$ cat src/rtl/seg_mux_driver_if.sv
// seg_mux_driver_if: display-value staging inputs and multiplexed display outputs
interface seg_mux_driver_if;
  logic [1:0] muxcount;
  logic [15:0] value_in;
  logic [3:0] dp_in;
  logic load;
  logic [3:0] blink_en;
  logic pending;
  logic [3:0] an;
  logic [6:0] seg;
  logic dp;
  modport master(output muxcount, value_in, dp_in, load, blink_en, input pending, an, seg, dp);
  modport slave(input muxcount, value_in, dp_in, load, blink_en, output pending, an, seg, dp);
endinterface

$ cat src/rtl/seg_mux_driver.sv
// seg_mux_driver: double-buffered 4-digit multiplexed seven-segment driver
module seg_mux_driver #(
  parameter int BLINK_BITS = 6,
  parameter bit LZ_BLANK = 1'b1,
  parameter bit ACTIVE_LOW = 1'b1
) (
  input logic clk,
  input logic res,
  seg_mux_driver_if.slave bus
);
  // hex glyphs {g..a}, digit n at bits [7n +: 7]
  localparam logic [111:0] HEX = {7'h71, 7'h79, 7'h5E, 7'h39, 7'h7C, 7'h77, 7'h6F, 7'h7F,
                                  7'h07, 7'h7D, 7'h6D, 7'h66, 7'h4F, 7'h5B, 7'h06, 7'h3F};
  localparam logic [3:0] AN_OFF = {4{ACTIVE_LOW}};
  localparam logic [6:0] SEG_OFF = {7{ACTIVE_LOW}};
  logic [15:0] disp_val_q, disp_val_d, stage_val_q, stage_val_d, upper;
  logic [3:0] disp_dp_q, disp_dp_d, stage_dp_q, stage_dp_d, nib;
  logic pending_q, pending_d, frame_end, lz, blank;
  logic [BLINK_BITS-1:0] frame_q, frame_d;
  logic [1:0] k;
  logic [3:0] an_q, an_d;
  logic [6:0] seg_q, seg_d;
  logic dp_q, dp_d;
  always_comb begin
    k = bus.muxcount;
    frame_end = k == 2'd3;
    stage_val_d = bus.load ? bus.value_in : stage_val_q;
    stage_dp_d = bus.load ? bus.dp_in : stage_dp_q;
    pending_d = bus.load | (pending_q & ~frame_end);
    disp_val_d = (frame_end & pending_q) ? stage_val_q : disp_val_q;
    disp_dp_d = (frame_end & pending_q) ? stage_dp_q : disp_dp_q;
    frame_d = frame_q + BLINK_BITS'(frame_end);
    // the digit is leading-zero blank when it and every higher nibble are zero
    upper = disp_val_q >> {k, 2'b00};
    lz = LZ_BLANK && k != 2'd0 && upper == 16'd0;
    blank = lz | (bus.blink_en[k] & frame_q[BLINK_BITS-1]);
    nib = disp_val_q[{k, 2'b00} +: 4];
    an_d = blank ? AN_OFF : (4'b0001 << k) ^ AN_OFF;
    seg_d = blank ? SEG_OFF : HEX[nib * 7 +: 7] ^ SEG_OFF;
    dp_d = blank ? ACTIVE_LOW : disp_dp_q[k] ^ ACTIVE_LOW;
  end
  always_ff @(posedge clk or posedge res) begin
    if (res) begin
      disp_val_q <= '0;
      disp_dp_q <= '0;
      stage_val_q <= '0;
      stage_dp_q <= '0;
      pending_q <= 1'b0;
      frame_q <= '0;
      an_q <= AN_OFF;
      seg_q <= SEG_OFF;
      dp_q <= ACTIVE_LOW;
    end else begin
      disp_val_q <= disp_val_d;
      disp_dp_q <= disp_dp_d;
      stage_val_q <= stage_val_d;
      stage_dp_q <= stage_dp_d;
      pending_q <= pending_d;
      frame_q <= frame_d;
      an_q <= an_d;
      seg_q <= seg_d;
      dp_q <= dp_d;
    end
  end
  assign bus.pending = pending_q;
  assign bus.an = an_q;
  assign bus.seg = seg_q;
  assign bus.dp = dp_q;
endmodule

$ cat src/flat_wrapper.sv
// flat-port wrapper written by rule: the top's interface ports become plain ports
module seg_mux_driver_flat 
#(
  parameter int BLINK_BITS = 6,
  parameter bit LZ_BLANK = 1'b1,
  parameter bit ACTIVE_LOW = 1'b1
)
  (clk, res, bus_muxcount, bus_value_in, bus_dp_in, bus_load, bus_blink_en, bus_pending, bus_an, bus_seg, bus_dp);
  seg_mux_driver_if bus_i ();
  input logic clk;
  input logic res;
  input wire logic [$bits(bus_i.muxcount)-1:0] bus_muxcount;
  input wire logic [$bits(bus_i.value_in)-1:0] bus_value_in;
  input wire logic [$bits(bus_i.dp_in)-1:0] bus_dp_in;
  input wire logic [$bits(bus_i.load)-1:0] bus_load;
  input wire logic [$bits(bus_i.blink_en)-1:0] bus_blink_en;
  output wire logic [$bits(bus_i.pending)-1:0] bus_pending;
  output wire logic [$bits(bus_i.an)-1:0] bus_an;
  output wire logic [$bits(bus_i.seg)-1:0] bus_seg;
  output wire logic [$bits(bus_i.dp)-1:0] bus_dp;
  assign bus_i.muxcount = bus_muxcount;
  assign bus_i.value_in = bus_value_in;
  assign bus_i.dp_in = bus_dp_in;
  assign bus_i.load = bus_load;
  assign bus_i.blink_en = bus_blink_en;
  assign bus_pending = bus_i.pending;
  assign bus_an = bus_i.an;
  assign bus_seg = bus_i.seg;
  assign bus_dp = bus_i.dp;
  seg_mux_driver #(.BLINK_BITS(BLINK_BITS), .LZ_BLANK(LZ_BLANK), .ACTIVE_LOW(ACTIVE_LOW)) u_core (.clk(clk), .res(res), .bus(bus_i));
endmodule
$ cat config.mk
export PLATFORM = asap7
export DESIGN_NAME = seg_mux_driver_flat
export DESIGN_NICKNAME = d
export VERILOG_FILES = /design/src/rtl/seg_mux_driver_if.sv /design/src/rtl/seg_mux_driver.sv /design/src/flat_wrapper.sv
export SDC_FILE = /design/constraint.sdc
export NUM_CORES = 1
export LEC_CHECK = 0
export BUFFER_PORTS_ARGS = -buffer_cell BUFx2_ASAP7_75t_R
export CAP_MARGIN = 20
export CORE_ASPECT_RATIO = 1.4
export CORE_MARGIN = 3
export CORE_UTILIZATION = 40
export CORNER = BC
export DETAILED_ROUTE_END_ITERATION = 8
export PLACE_DENSITY = 0.6
export SLEW_MARGIN = 30
export SYNTH_ARGS = -nofsm -noshare
export SYNTH_HDL_FRONTEND = slang
export SYNTH_SLANG_ARGS = --single-unit
$ cat constraint.sdc
# times in ps, capacitances in fF
create_clock -name clk -period 230 [get_ports clk]
set_input_delay 46 -clock clk [delete_from_list [all_inputs] [get_ports clk]]
set_output_delay 46 -clock clk [all_outputs]
set_load 2 [all_outputs]
; Word level (Yosys, flattened, before mapping)
; Index checks and enable logic that the tools add are counted.
[totals]
ff_bits = 59
output_inout_bits = 13
elab_cells = 36
[op_classes]
n_shift = 4
mul = 1
n_mux = 7
n_reduce_logical = 3
eq_ne = 1
magnitude_cmp = 1
n_bitwise = 9
addsub = 1
[op_table]
columns = cell, count
row1 = $shiftx 112x8->7 const A, 1
row2 = $logic_not 16->1, 1
row3 = $shiftx 16x5->4, 1
row4 = $shr 16x4->16, 1
row5 = $mul 4x3->7 const B, 1
row6 = $mux 7, 1
row7 = $not 7->7, 1
row8 = $add 6x1->6, 1
row9 = $bmux 1 s2, 2
row10 = $mux 4, 1
row11 = $not 4->4, 1
row12 = $shl 1x2->4 const A, 1
row13 = $and 1x1->1, 3
row14 = $lt 2x3->1 const B, 1
row15 = $mux 1, 3
row16 = $eq 2x2->1 const B, 1
row17 = $not 1->1, 2
row18 = $or 1x1->1, 2
row19 = $reduce_bool 2->1, 1
row20 = $logic_and 1x1->1, 1

; Longest topological paths before layout
; Gate-level depths: netlist of the first run.
[depth]
ltp_word = 5
depth_mapped = 8

; Least setup slack after synthesis of the first run
; No wires, ideal clock.
[synth_timing]
path_kind = input to register
start = input bus_muxcount[0]
end = register u_core.seg_q[0], in the netlist u_core.bus.seg[0]
arrival_ps = 180.1
cell_stages = 6
path_slack_ps = 35.1
path_buffers = 1
cell_sequence = INVx1 AO211x2 AND4x1 AO31x2 BUFx6f AO221x2
[synth_via]
elab_chain_len = 5
[synth_lines]
columns = element, line_no
row1 = "start, declared", flat_wrapper.sv:12  ; input wire logic [$bits(bus_i.muxcount)-1:0] bus_muxcount;
row2 = $shiftx 16x5->4 (tied with other cells), seg_mux_driver.sv:37  ; nib = disp_val_q[{k, 2'b00} +: 4];
row3 = $mul 4x3->7 (tied with other cells), seg_mux_driver.sv:39  ; seg_d = blank ? SEG_OFF : HEX[nib * 7 +: 7] ^ SEG_OFF;
row4 = $shiftx 112x8->7 (tied with other cells), seg_mux_driver.sv:39
row5 = $not 7->7 (no line) or $or 1x1->1 (tied branches), --
row6 = $mux 7 *, seg_mux_driver.sv:39
row7 = net u_core.seg_d[0], seg_mux_driver.sv:22  ; logic [6:0] seg_q, seg_d;
row8 = "end signal, assigned", seg_mux_driver.sv:61  ; seg_q <= seg_d;
row9 = "end, declared", seg_mux_driver.sv:22
; Mark *: on every way through the listed nets, which the timed path passes. The rest lies on a longest branch. The select of a mux whose other input is x is not followed.
; A chain may end at the register's enable or synchronous reset.

; Worst setup path after layout of the first run
[layout_timing]
start = register u_core.disp_val_q[14]
end = register u_core.seg_q[4], in the netlist u_core.bus.seg[4]
[layout_via]
elab_chain_len = 5
[layout_lines]
columns = element, line_no
row1 = "start, declared", seg_mux_driver.sv:16  ; logic [15:0] disp_val_q, disp_val_d, stage_val_q, stage_val_d, upper;
row2 = "start signal, assigned", seg_mux_driver.sv:54  ; disp_val_q <= disp_val_d;
row3 = $shiftx 16x5->4 or $shr 16x4->16 (tied branches), "seg_mux_driver.sv:37, seg_mux_driver.sv:34"
row4 = $mul 4x3->7 or $logic_not 16->1 (tied branches), "seg_mux_driver.sv:39, seg_mux_driver.sv:35"
row5 = $shiftx 112x8->7 or $logic_and 1x1->1 (tied branches), "seg_mux_driver.sv:39, seg_mux_driver.sv:35"
row6 = $not 7->7 (no line) or $or 1x1->1 (tied branches), --
row7 = $mux 7 *, seg_mux_driver.sv:39
row8 = net u_core.seg_d[4], seg_mux_driver.sv:22
; Mark *: on every way through the listed nets, which the timed path passes. The rest lies on a longest branch.

==> metrics.txt, run 1 <==
CP Capture Type flip-flop; die area about 270 um^2; logic gate share of total power 0.257; Via density 5.53; Clk Latency, worst-skew pair around 46 ps; post-cts gate resize count 0; cell count after synthesis around 270; Avg WL per Cell 1.64 um; register area roughly 22 um^2; power per cell area ~22,000 nW/um^2; area of the multi-input gates approximately 19 um^2; Final Hold Vio Count 0; xor/xnor cell area share of the yosys netlist 0.0185; initial core utilization 0.418; DRC 0; Pint 0.000819 W; Syn Area/Cell roughly 0.16 um^2; Setup TNS 0 ps; global-route wire length before repair 1250 um; crit path time final around 190 ps; crit path cell chain AND2x2 > AO211x2 > AND4x1 > AO31x2 > AO221x2; Clock Skew roughly 3.2 ps; Net Sw Frac 0.295; unrepaired setup endpoints after global routing no; CTS tree built; vias in the first global route about 2,600; simple-gate share of the synthesized area 0.186; outcome complete, no violations; 1st-pass router iterations 4; post-synth cell types 28; area grow syn2layout 21.9%; Hold Startpoint bus_dp_in[1]; WP data required roughly 260 ps; Clock power frac 0.295; GP Congestion around 0.56; P_leak 25.3 nW; nets 400; share of the synthesized area in the top cell type 0.515; crit-path max FO 11; Startpoint Class flip-flop; CTS Root Cell BUFx4; I/O pins 42; max-cap viol count 0; Buf+Inv Stages, Crit Path 0; mapped cell area about 43 um^2; Worst VDD drop just under 5 mV; Slowest Stage Delay on Critical Path around 50 ps; Slew HR 0.672; largest family of logic cells by synthesized area compound AO/OA/AOI/OAI gates; WL final 762 um; Slew Viols, Final 0; Crit path max-delay family compound AO/OA/AOI/OAI gates; DRT iter0 DRCs 62; IO Port Bufs 41; Synth Register Bits 59; clock-pin slew on the worst setup and hold paths 16 ps; top cells by area, synth DFFASRHQNx1 (51%), AND2x2 (7.9%), OA21x2 (6.1%); sequential share of power 0.448; post-CTS setup buffer count 0; Core Area 104 um^2; largest net degree at the start of global routing 41; post-synthesis compound-gate area fraction 0.228; clk sinks 59; period utilisation layout 0.825; cts bufs inserted 9; Psw 0.000343 W; Core Util, Final 0.510; Worst-Margin Slew roughly 110 ps; adder-cell share of the synthesized area 0.00302; final HPWL from detailed placement between 600 and 700 um; grt ovf 0; type of the worst setup path reg2reg; diode count 0; H-Tree Depth 3; Worst EP arrival 221 ps; M3 WL ~370 um; Final setup viols 0; hold_buf cts 0; WL M4 about 80 um; FF-to-FF Start u_core.disp_val_q[14]; largest area contributor in the netlist DFFASRHQNx1; ANT nets after route 0; sequential fraction of the synthesis area 0.515; die width 14.8 um; Die Y roughly 18 um; ratio of cells with drive above 1 in the final layout 0.426; Tot GR Track Use 0.0362; Critical Path Source u_core.disp_val_q[14]; FP Rows between 40 and 50; Max Clk Rate 5.27 GHz; Max Buffers Root-to-Sink 2; Routed M2 length approximately 270 um; Worst Hold Class in2reg; fillcell total 581; Vias 2,565; Slowest cell on crit path DFFASRHQNx1; synth warn 1
## per-stage QoR
stage	power, W	instances	instance area (um^2)	hold WS (ps)	setup WS (ps)
4_1_cts	0.00117	464	53.0	11.0	40.3
3_3_place_gp	0.000830	448	51.0	40.0	11.6
5_1_grt	0.00120	464	53.0	9.71	34.3
3_5_place_dp	0.000833	448	51.0	40.5	8.72
2_1_floorplan	0.000774	326	46.0	37.5	15.1
6_report	0.00116	464	53.0	12.6	40.3
## power groups by stage
| stage | sequential, W | clock (W) | combinational, W |
|---|---|---|---|
| after detailed placement | 0.000531 | 0 | 0.000302 |
| after global routing | 0.000526 | 0.000359 | 0.000317 |
| after floorplan | 0.000522 | 0 | 0.000252 |
| after global placement | 0.000530 | 0 | 0.000300 |
| after CTS | 0.000522 | 0.000349 | 0.000303 |
| final | 0.000520 | 0.000343 | 0.000299 |
## area by class of cell
type                    instances  area share
flip-flops and latches         59       0.422
multi-input cells             173       0.357
repair buffers                 47      0.0675
tie cells                      59      0.0487
well taps                      88      0.0485
clock buffers                  14      0.0341
inverters                      22      0.0187
clock inverters                 2     0.00330
## synthesized netlist by cell type
cell,count
INVx1,21
OR3x1,4
AO21x1,4
AND2x2,39
XOR2x2,4
AO31x2,1
OR4x1,4
AO211x2,8
OR2x2,4
OA211x2,7
TIEHIx1,1
BUFx6f,2
AO221x2,4
NOR2x1,2
OAI21x1,1
DFFASRHQNx1,59
OA21x2,26
AOI21x1,19
NAND2x1,30
AOI22x1,2
AND4x1,4
INVx2,1
MAJx2,1
AND3x1,4
XNOR2x2,1
AOI211x1,4
BUFx3,4
BUFx2,7
## per-layer routing
layer  vias up  GRT usage  part of all wire
M1        1049          -                 -
M2        1396     0.0655              0.35
M3          87     0.0700              0.48
M4          33     0.0239              0.10
M5           0     0.0186             0.063
M6           0          0                 0
M7           -          0                 0
## worst paths after layout
check,cells after the start,end,slack [ps]
worst max-delay path,5,u_core.bus.seg[4],40
worst min-delay path,2,u_core.stage_dp_q[1],13
worst max register to register,5,u_core.bus.seg[4],40
worst min register to register,1,u_core.disp_dp_q[2],41
max in group asynchronous,3,u_core.disp_val_q[0],139
min in group asynchronous,2,u_core.frame_q[3],21
## cells in the final DEF (no fill, tap or decap)
cell and n:
AND2x2 39, AND3x1 4, AND4x1 4, AO211x2 8, AO21x1 4, AO221x2 4
AO31x2 1, AOI211x1 4, AOI21x1 19, AOI22x1 2, BUFx12 2, BUFx2 42
BUFx3 5, BUFx4 9, BUFx6f 1, BUFx8 2, DFFASRHQNx1 59, INVx1 20
INVx2 2, INVx3 1, INVx5 1, MAJx2 1, NAND2x1 30, NOR2x1 2
OA211x2 7, OA21x2 26, OAI21x1 1, OR2x2 4, OR3x1 4, OR4x1 4
TIEHIx1 59, XNOR2x2 1, XOR2x2 4
## worst register-to-register path: stages (launching register included)
cell and delay, ps:
DFFASRHQNx1 51, AND2x2 19, AO211x2 24, AND4x1 31, AO31x2 29, AO221x2 22
## state kept, by name, indices dropped and copies added (netlist names)
signal              cells
u_core.stage_val_q     16
u_core.disp_val_q      16
u_core.frame_q          6
u_core.bus.dp           1
u_core.bus.pending      1
u_core.bus.an           4
u_core.disp_dp_q        4
u_core.stage_dp_q       4
u_core.bus.seg          7
## cell families (layout without fill, tap and decap cells)
family                   after synthesis  in the layout
buffers and inverters                 35             85
other                                  1             59
AND/OR/NAND/NOR                       91             91
XOR/XNOR                               5              5
flip-flops                            59             59
AO/OA/AOI/OAI                         76             76
adder cells (fa/ha/maj)                1              1
Note: power is estimated with default switching activity, not from simulation.
==> run 2: changes to the inputs <==
--- a/config.mk
+++ b/config.mk
@@ -12,7 +12,7 @@
 export CORE_UTILIZATION = 40
 export CORNER = BC
 export DETAILED_ROUTE_END_ITERATION = 8
-export PLACE_DENSITY = 0.6
+export PLACE_DENSITY = 0.62
 export SLEW_MARGIN = 30
 export SYNTH_ARGS = -nofsm -noshare
 export SYNTH_HDL_FRONTEND = slang
==> constraint.sdc (replaced) <==
# times in ps, capacitances in fF
create_clock -name clk -period 160 [get_ports clk]
set_input_delay 32 -clock clk [delete_from_list [all_inputs] [get_ports clk]]
set_output_delay 32 -clock clk [all_outputs]
set_load 2 [all_outputs]
==> run 2 against run 1 <==
- the run now ends with negative setup slack unresolved
- hold slack got worse by 2.3 ps
- worst setup slack lost 53 ps
- total power grew 50%
- combinational power grew 91%
- non-clock buffer count increased by 69
- via count is 15% higher
- flip-flop and latch count is the same
- largest cell class unchanged
==> metrics.txt, run 2 (synthesis gave the netlist of run 1 again) <==
outcome complete, but fails checks; failing checks negative setup slack; diode count 0 (unchanged); CP Capture Type flip-flop; sequential share of power 0.422 (-0.026); Setup TNS -124 ps (-124 ps); global-route wire length before repair 1360 um (+8.5%); fillcell total 561 (-3.4%); Psw 0.000514 W (+50%); Via density 5.55 (+0.34%); Tot GR Track Use 0.0388 (+0.00263); Avg WL per Cell 1.57 um (-4.7%); Buf+Inv Stages, Crit Path 0 (unchanged); WL M4 73 um (-8.8%); Startpoint Class flip-flop; cts bufs inserted 9 (unchanged); Max Buffers Root-to-Sink 2 (unchanged); Worst EP arrival 205 ps (-17 ps); most frequent cells in the layout BUFx2 (67), DFFASRHQNx1 (59), TIEHIx1 (59), BUFx3 (42), AND2x2 (37); DRT iter0 DRCs 67 (+8.1%); area grow syn2layout 36.9%; Net Sw Frac 0.296 (+0.000371); H-Tree Depth 3 (unchanged); P_leak 30.6 nW (+21%); IO Port Bufs 41 (unchanged); Slew HR 0.738 (+0.0664); WL final 836 um (+9.7%); FP Rows 44 (unchanged); power per cell area 29,200 nW/um^2 (+33%); ANT nets after route 0 (unchanged); overall power 0.00174 W (+50%); Slowest cell on crit path DFFASRHQNx1; M3 WL 432 um (+18%); die width 14.8 um (unchanged); type of the worst setup path reg2reg; CTS Root Cell BUFx4; placed insts 489 (+9.2%); final HPWL from detailed placement 670 um (+8.2%); largest net degree at the start of global routing 22 (-46%); clock-pin slew on the worst setup and hold paths 15 ps (about the same); nets 470 (+18%); Clock power frac 0.249 (-0.046); period utilisation layout 1.08 (+0.257); Worst VDD drop 5.45 mV (+12%); clk sinks 59 (unchanged); logic gate share of total power 0.329 (+0.072); Final Hold Vio Count 0 (unchanged); I/O pins 42 (unchanged); Setup WS post-layout -13.1 ps (-53.5 ps); Crit path max-delay family compound AO/OA/AOI/OAI gates; Slowest Stage Delay on Critical Path 48 ps (-3 ps); Vias 2,962 (+15%); Final setup viols 11 (+11); Slew Viols, Final 0 (unchanged); Core Area 104 um^2 (unchanged); crit path cell chain AND2x2 > AO211x2 > AND4x2 > AO31x2 > AO221x2; 1st-pass router iterations 4 (unchanged); Clk Latency, worst-skew pair 45 ps (about the same); fin cells 534 (+15%); hold slack 10.4 ps (-2.28 ps); unrepaired setup endpoints after global routing yes; Clock Skew 2.67 ps (-0.493 ps); WP data required 192 ps (-70 ps); die area 271 um^2 (unchanged); Max Clk Rate 5.78 GHz (+9.6%); crit path time final 173 ps (-16.5 ps); GP Congestion 0.528 (-4.9%); max-cap viol count 0 (unchanged); vias in the first global route 2,845 (+10%); Die Y 18.3 um (unchanged); most common cell after layout, fill and taps aside BUFx2; DRC 0 (unchanged); grt ovf 0 (unchanged); CTS tree built; crit-path max FO 6 (-5); Pint 0.00122 W (+50%); ratio of cells with drive above 1 in the final layout 0.525 (+0.0991); initial core utilization 0.418 (unchanged); Worst-Margin Slew 83.8 ps (-21.2 ps); Routed M2 length 286 um (+7.5%); Worst Hold Class in2reg
==> run 2: final cells by class <==
type / count / area, um^2 / area share
Clock buffer: 15 / 1.62 / 0.0272
Clock inverter: 1 / 0.0729 / 0.00123
Inverter: 22 / 1.01 / 0.0169
Multi-Input combinational cell: 174 / 19.4 / 0.326
Sequential cell: 59 / 22.4 / 0.376
Tap cell: 88 / 2.57 / 0.0432
Tie cell: 59 / 2.58 / 0.0434
Timing Repair Buffer: 116 / 9.87 / 0.166
==> run 2: power groups by stage <==
stage	clock, W	combinational (W)	sequential [W]
6_report	0.000432	0.000572	0.000734
5_1_grt	0.000456	0.000602	0.000740
2_1_floorplan	0	0.000363	0.000749
3_3_place_gp	0	0.000533	0.000746
3_5_place_dp	0	0.000538	0.000747
4_1_cts	0.000438	0.000561	0.000735
==> run 2: worst min-delay path, cell delays in order <==
cell and delay, ps:
BUFx2 10, BUFx2 13, AO21x1 13
==> run 2: through the flow <==
| stage | instance area [um^2] | util | setup WS, ps |
|---|---|---|---|
| finish | 59.5 | 0.572 | -13.1 |
| global route | 59.5 | 0.572 | -16.0 |
| CTS | 58.8 | 0.566 | -13.5 |
| detailed placement | 55.2 | 0.531 | -33.1 |
| global placement | 55.2 | 0.531 | -31.0 |
| floorplan | 46.1 | - | -16.9 |
==> run 2: final timing paths <==
path,from,endpoint,slack (ps),depth (start not counted)
min in group asynchronous,res,u_core.frame_q[2],12,3
max,u_core.disp_val_q[14],u_core.bus.seg[2],-13,5
min reg2reg,u_core.disp_dp_q[2],u_core.disp_dp_q[2],41,1
min,bus_load,u_core.bus.pending,10,3
max in group asynchronous,res,u_core.disp_val_q[3],88,4
max reg2reg,u_core.disp_val_q[14],u_core.bus.seg[2],-13,5
==> run 2: what timing repair did <==
item,in CTS,in global routing
resized for setup,2,3
setup buffers,1,5
gates cloned,1,0
endpoints found under the setup margin,11,12
hold endpoints to repair,21,4
hold buffers,21,1
pin swaps,6,3
==> run 2: layer usage <==
metal,share of wire,GRT usage
M2,0.34,0.0690
M5,0.053,0.0198
M7,0,0
M6,0,0
M4,0.087,0.0227
M3,0.52,0.0784
==> run 3: changes to the inputs <==
--- a/config.mk
+++ b/config.mk
@@ -7,12 +7,14 @@
 export LEC_CHECK = 0
 export BUFFER_PORTS_ARGS = -buffer_cell BUFx2_ASAP7_75t_R
 export CAP_MARGIN = 20
+export CELL_PAD_IN_SITES_DETAIL_PLACEMENT = 0
+export CELL_PAD_IN_SITES_GLOBAL_PLACEMENT = 2
 export CORE_ASPECT_RATIO = 1.4
 export CORE_MARGIN = 3
-export CORE_UTILIZATION = 40
+export CORE_UTILIZATION = 37
 export CORNER = BC
 export DETAILED_ROUTE_END_ITERATION = 8
-export PLACE_DENSITY = 0.62
+export PLACE_DENSITY = 0.78
 export SLEW_MARGIN = 30
 export SYNTH_ARGS = -nofsm -noshare
 export SYNTH_HDL_FRONTEND = slang
==> run 3 against run 2 <==
- the flow still finishes with violations (negative setup slack)
- non-clock buffer count is 6 lower
- global-route usage is 0.24 points lower
- core utilization is 4.7 points lower
- critical path depth stayed put
- fmax is 2.0% lower
- clock-buffer cell count stayed put
- flip-flop and latch count stayed put
- clock power is 29% higher
- sequential share of layout area is 0.055 points lower
- sequential power hardly changed
- die area is 5.1% higher
==> metrics.txt, run 3 (synthesis gave the netlist of run 1 again) <==
cts bufs inserted 9 (unchanged); CTS tree built; Final Hold Vio Count 0 (unchanged); Slew HR 0.787 (+0.0487); type of the worst setup path reg2reg; grt ovf 0 (unchanged); crit-path max FO 6 (unchanged); top layer in use M5; Via density 5.31 (-4.3%); Die Y 18.8 um (+2.7%); 1st-pass router iterations 4 (unchanged); ratio of cells with drive above 1 in the final layout 0.514 (-0.0110); Worst-Margin Slew 68.2 ps (-15.6 ps); unrepaired setup endpoints after global routing yes; Final setup viols 11 (unchanged); Startpoint Class flip-flop; Setup WS post-layout -16.6 ps (-3.48 ps); Routed M2 length 277 um (-3.1%); Clock Skew 2.76 ps (+0.0966 ps); GP Congestion 0.521 (-1.4%); Vias 2,824 (-4.7%); vias in the first global route 2,826 (-0.67%); fillcell total 574 (+2.3%); Max Buffers Root-to-Sink 2 (unchanged); Worst EP arrival 218 ps (+13 ps); P_leak 30.6 nW (+0.11%); FF-to-FF Start u_core.disp_val_q[13]; I/O pins 42 (unchanged); DRC 0 (unchanged); largest net degree at the start of global routing 42 (+91%); Hold Startpoint bus_load; CP Capture Type flip-flop; area grow syn2layout 37.1%; hold slack 9.35 ps (-1.02 ps); initial core utilization 0.383 (-0.0347); most common cell after layout, fill and taps aside BUFx2; global-route wire length before repair 1340 um (-1.4%); clk sinks 59 (unchanged); failing checks negative setup slack; FP Rows 46 (+4.5%); diode count 0 (unchanged); final HPWL from detailed placement 653 um (-2.6%); Place WS -34.3 ps (-1.14 ps); Critical Path Source u_core.disp_val_q[13]; reg-to-reg slack, setup -17 ps (-3 ps); crit path time final 177 ps (+3.48 ps); IO Port Bufs 41 (unchanged); ANT nets after route 0 (unchanged); most frequent cells in the layout BUFx2 (63), DFFASRHQNx1 (59), TIEHIx1 (59), AND2x2 (37), BUFx3 (35); Core Util, Final 0.525 (-0.0468); DRT iter0 DRCs 47 (-30%); Avg WL per Cell 1.53 um (-2.1%); Tot GR Track Use 0.0364 (-0.00242); CTS Root Cell BUFx4; WL M4 70 um (-4.1%); Clk Latency, worst-skew pair 46 ps (about the same); post-placement cell area 55.1 um^2 (-0.16%); Core Area 113 um^2 (+9.1%); Worst Hold Class in2reg; WL final 815 um (-2.5%); period utilisation layout 1.10 (+0.0217); H-Tree Depth 3 (unchanged); WP data required 201 ps (+10 ps); power per cell area 30,900 nW/um^2 (+5.7%); nets 464 (-1.3%); Worst VDD drop 6.31 mV (+16%); Slew Viols, Final 0 (unchanged); Max Clk Rate 5.66 GHz (-2.0%); clock-pin slew on the worst setup and hold paths 15 ps (about the same); die width 15.2 um (+2.4%); max-cap viol count 0 (unchanged); Design Area, Final 59.5 um^2 (+0.15%); outcome complete, but fails checks; M3 WL 416 um (-3.7%); die area 285 um^2 (+5.1%)
run 3: cell types whose count changed in the layout (fill, tap and decap cells not counted), sizes merged:
cell	delta
BUF	-6
run 3: metal layers:
layer / GRT usage / up-vias
M7: 0 / -
M6: 0 / 0
M5: 0.0199 / 0
M4: 0.0199 / 32
M3: 0.0733 / 78
M2: 0.0652 / 1534
M1: - / 1180
run 3: per-stage QoR:
step | std cells | TNS [ps] | total power [W]
5_1_grt | 532 | -201 | 0.00190
4_1_cts | 531 | -156 | 0.00185
2_1_floorplan | 326 | -250 | 0.00111
3_5_place_dp | 490 | -951 | 0.00128
6_report | 532 | -157 | 0.00184
3_3_place_gp | 490 | -908 | 0.00127
run 3: layout make-up:
type                            instances  area (um^2)  share of cell area
Tie cell                               59         2.58              0.0433
Timing Repair Buffer                  110         9.40               0.158
Multi-Input combinational cell        174         19.3               0.323
Clock buffer                           15         2.14              0.0360
Tap cell                               92         2.68              0.0451
Inverter                               22         1.01              0.0169
Clock inverter                          1        0.102             0.00171
Sequential cell                        59         22.4               0.376
run 3: report_power, final:
part / switching [W] / internal (W)
Sequential: 0.0000747 / 0.000660
Combinational: 0.000237 / 0.000313
Clock: 0.000208 / 0.000347
Total: 0.000520 / 0.00132
run 3: worst max-delay path: stages (launching register included):
cell and delay, ps:
DFFASRHQNx1 47, AND2x2 21, AO211x2 20, OA211x2 33
AO31x2 22, OR4x1 28
run 3: worst paths after layout:
kind | to | cells past startpoint
setup reg to reg | u_core.bus.seg[1] | 5
hold / removal | u_core.bus.pending | 3
max in group asynchronous | u_core.bus.dp | 4
hold reg to reg | u_core.disp_dp_q[2] | 1
min in group asynchronous | u_core.bus.seg[3] | 3
setup / recovery | u_core.bus.seg[1] | 5
run 3: repair_timing:
item                                    CTS  global route
endpoints found under the setup margin   11            12
gates resized for setup                   2             1
endpoints found under the hold margin    24             0
pin swaps                                 4             5
cloned                                    1             0
setup buffers                             2             1
hold buffers                             22             0
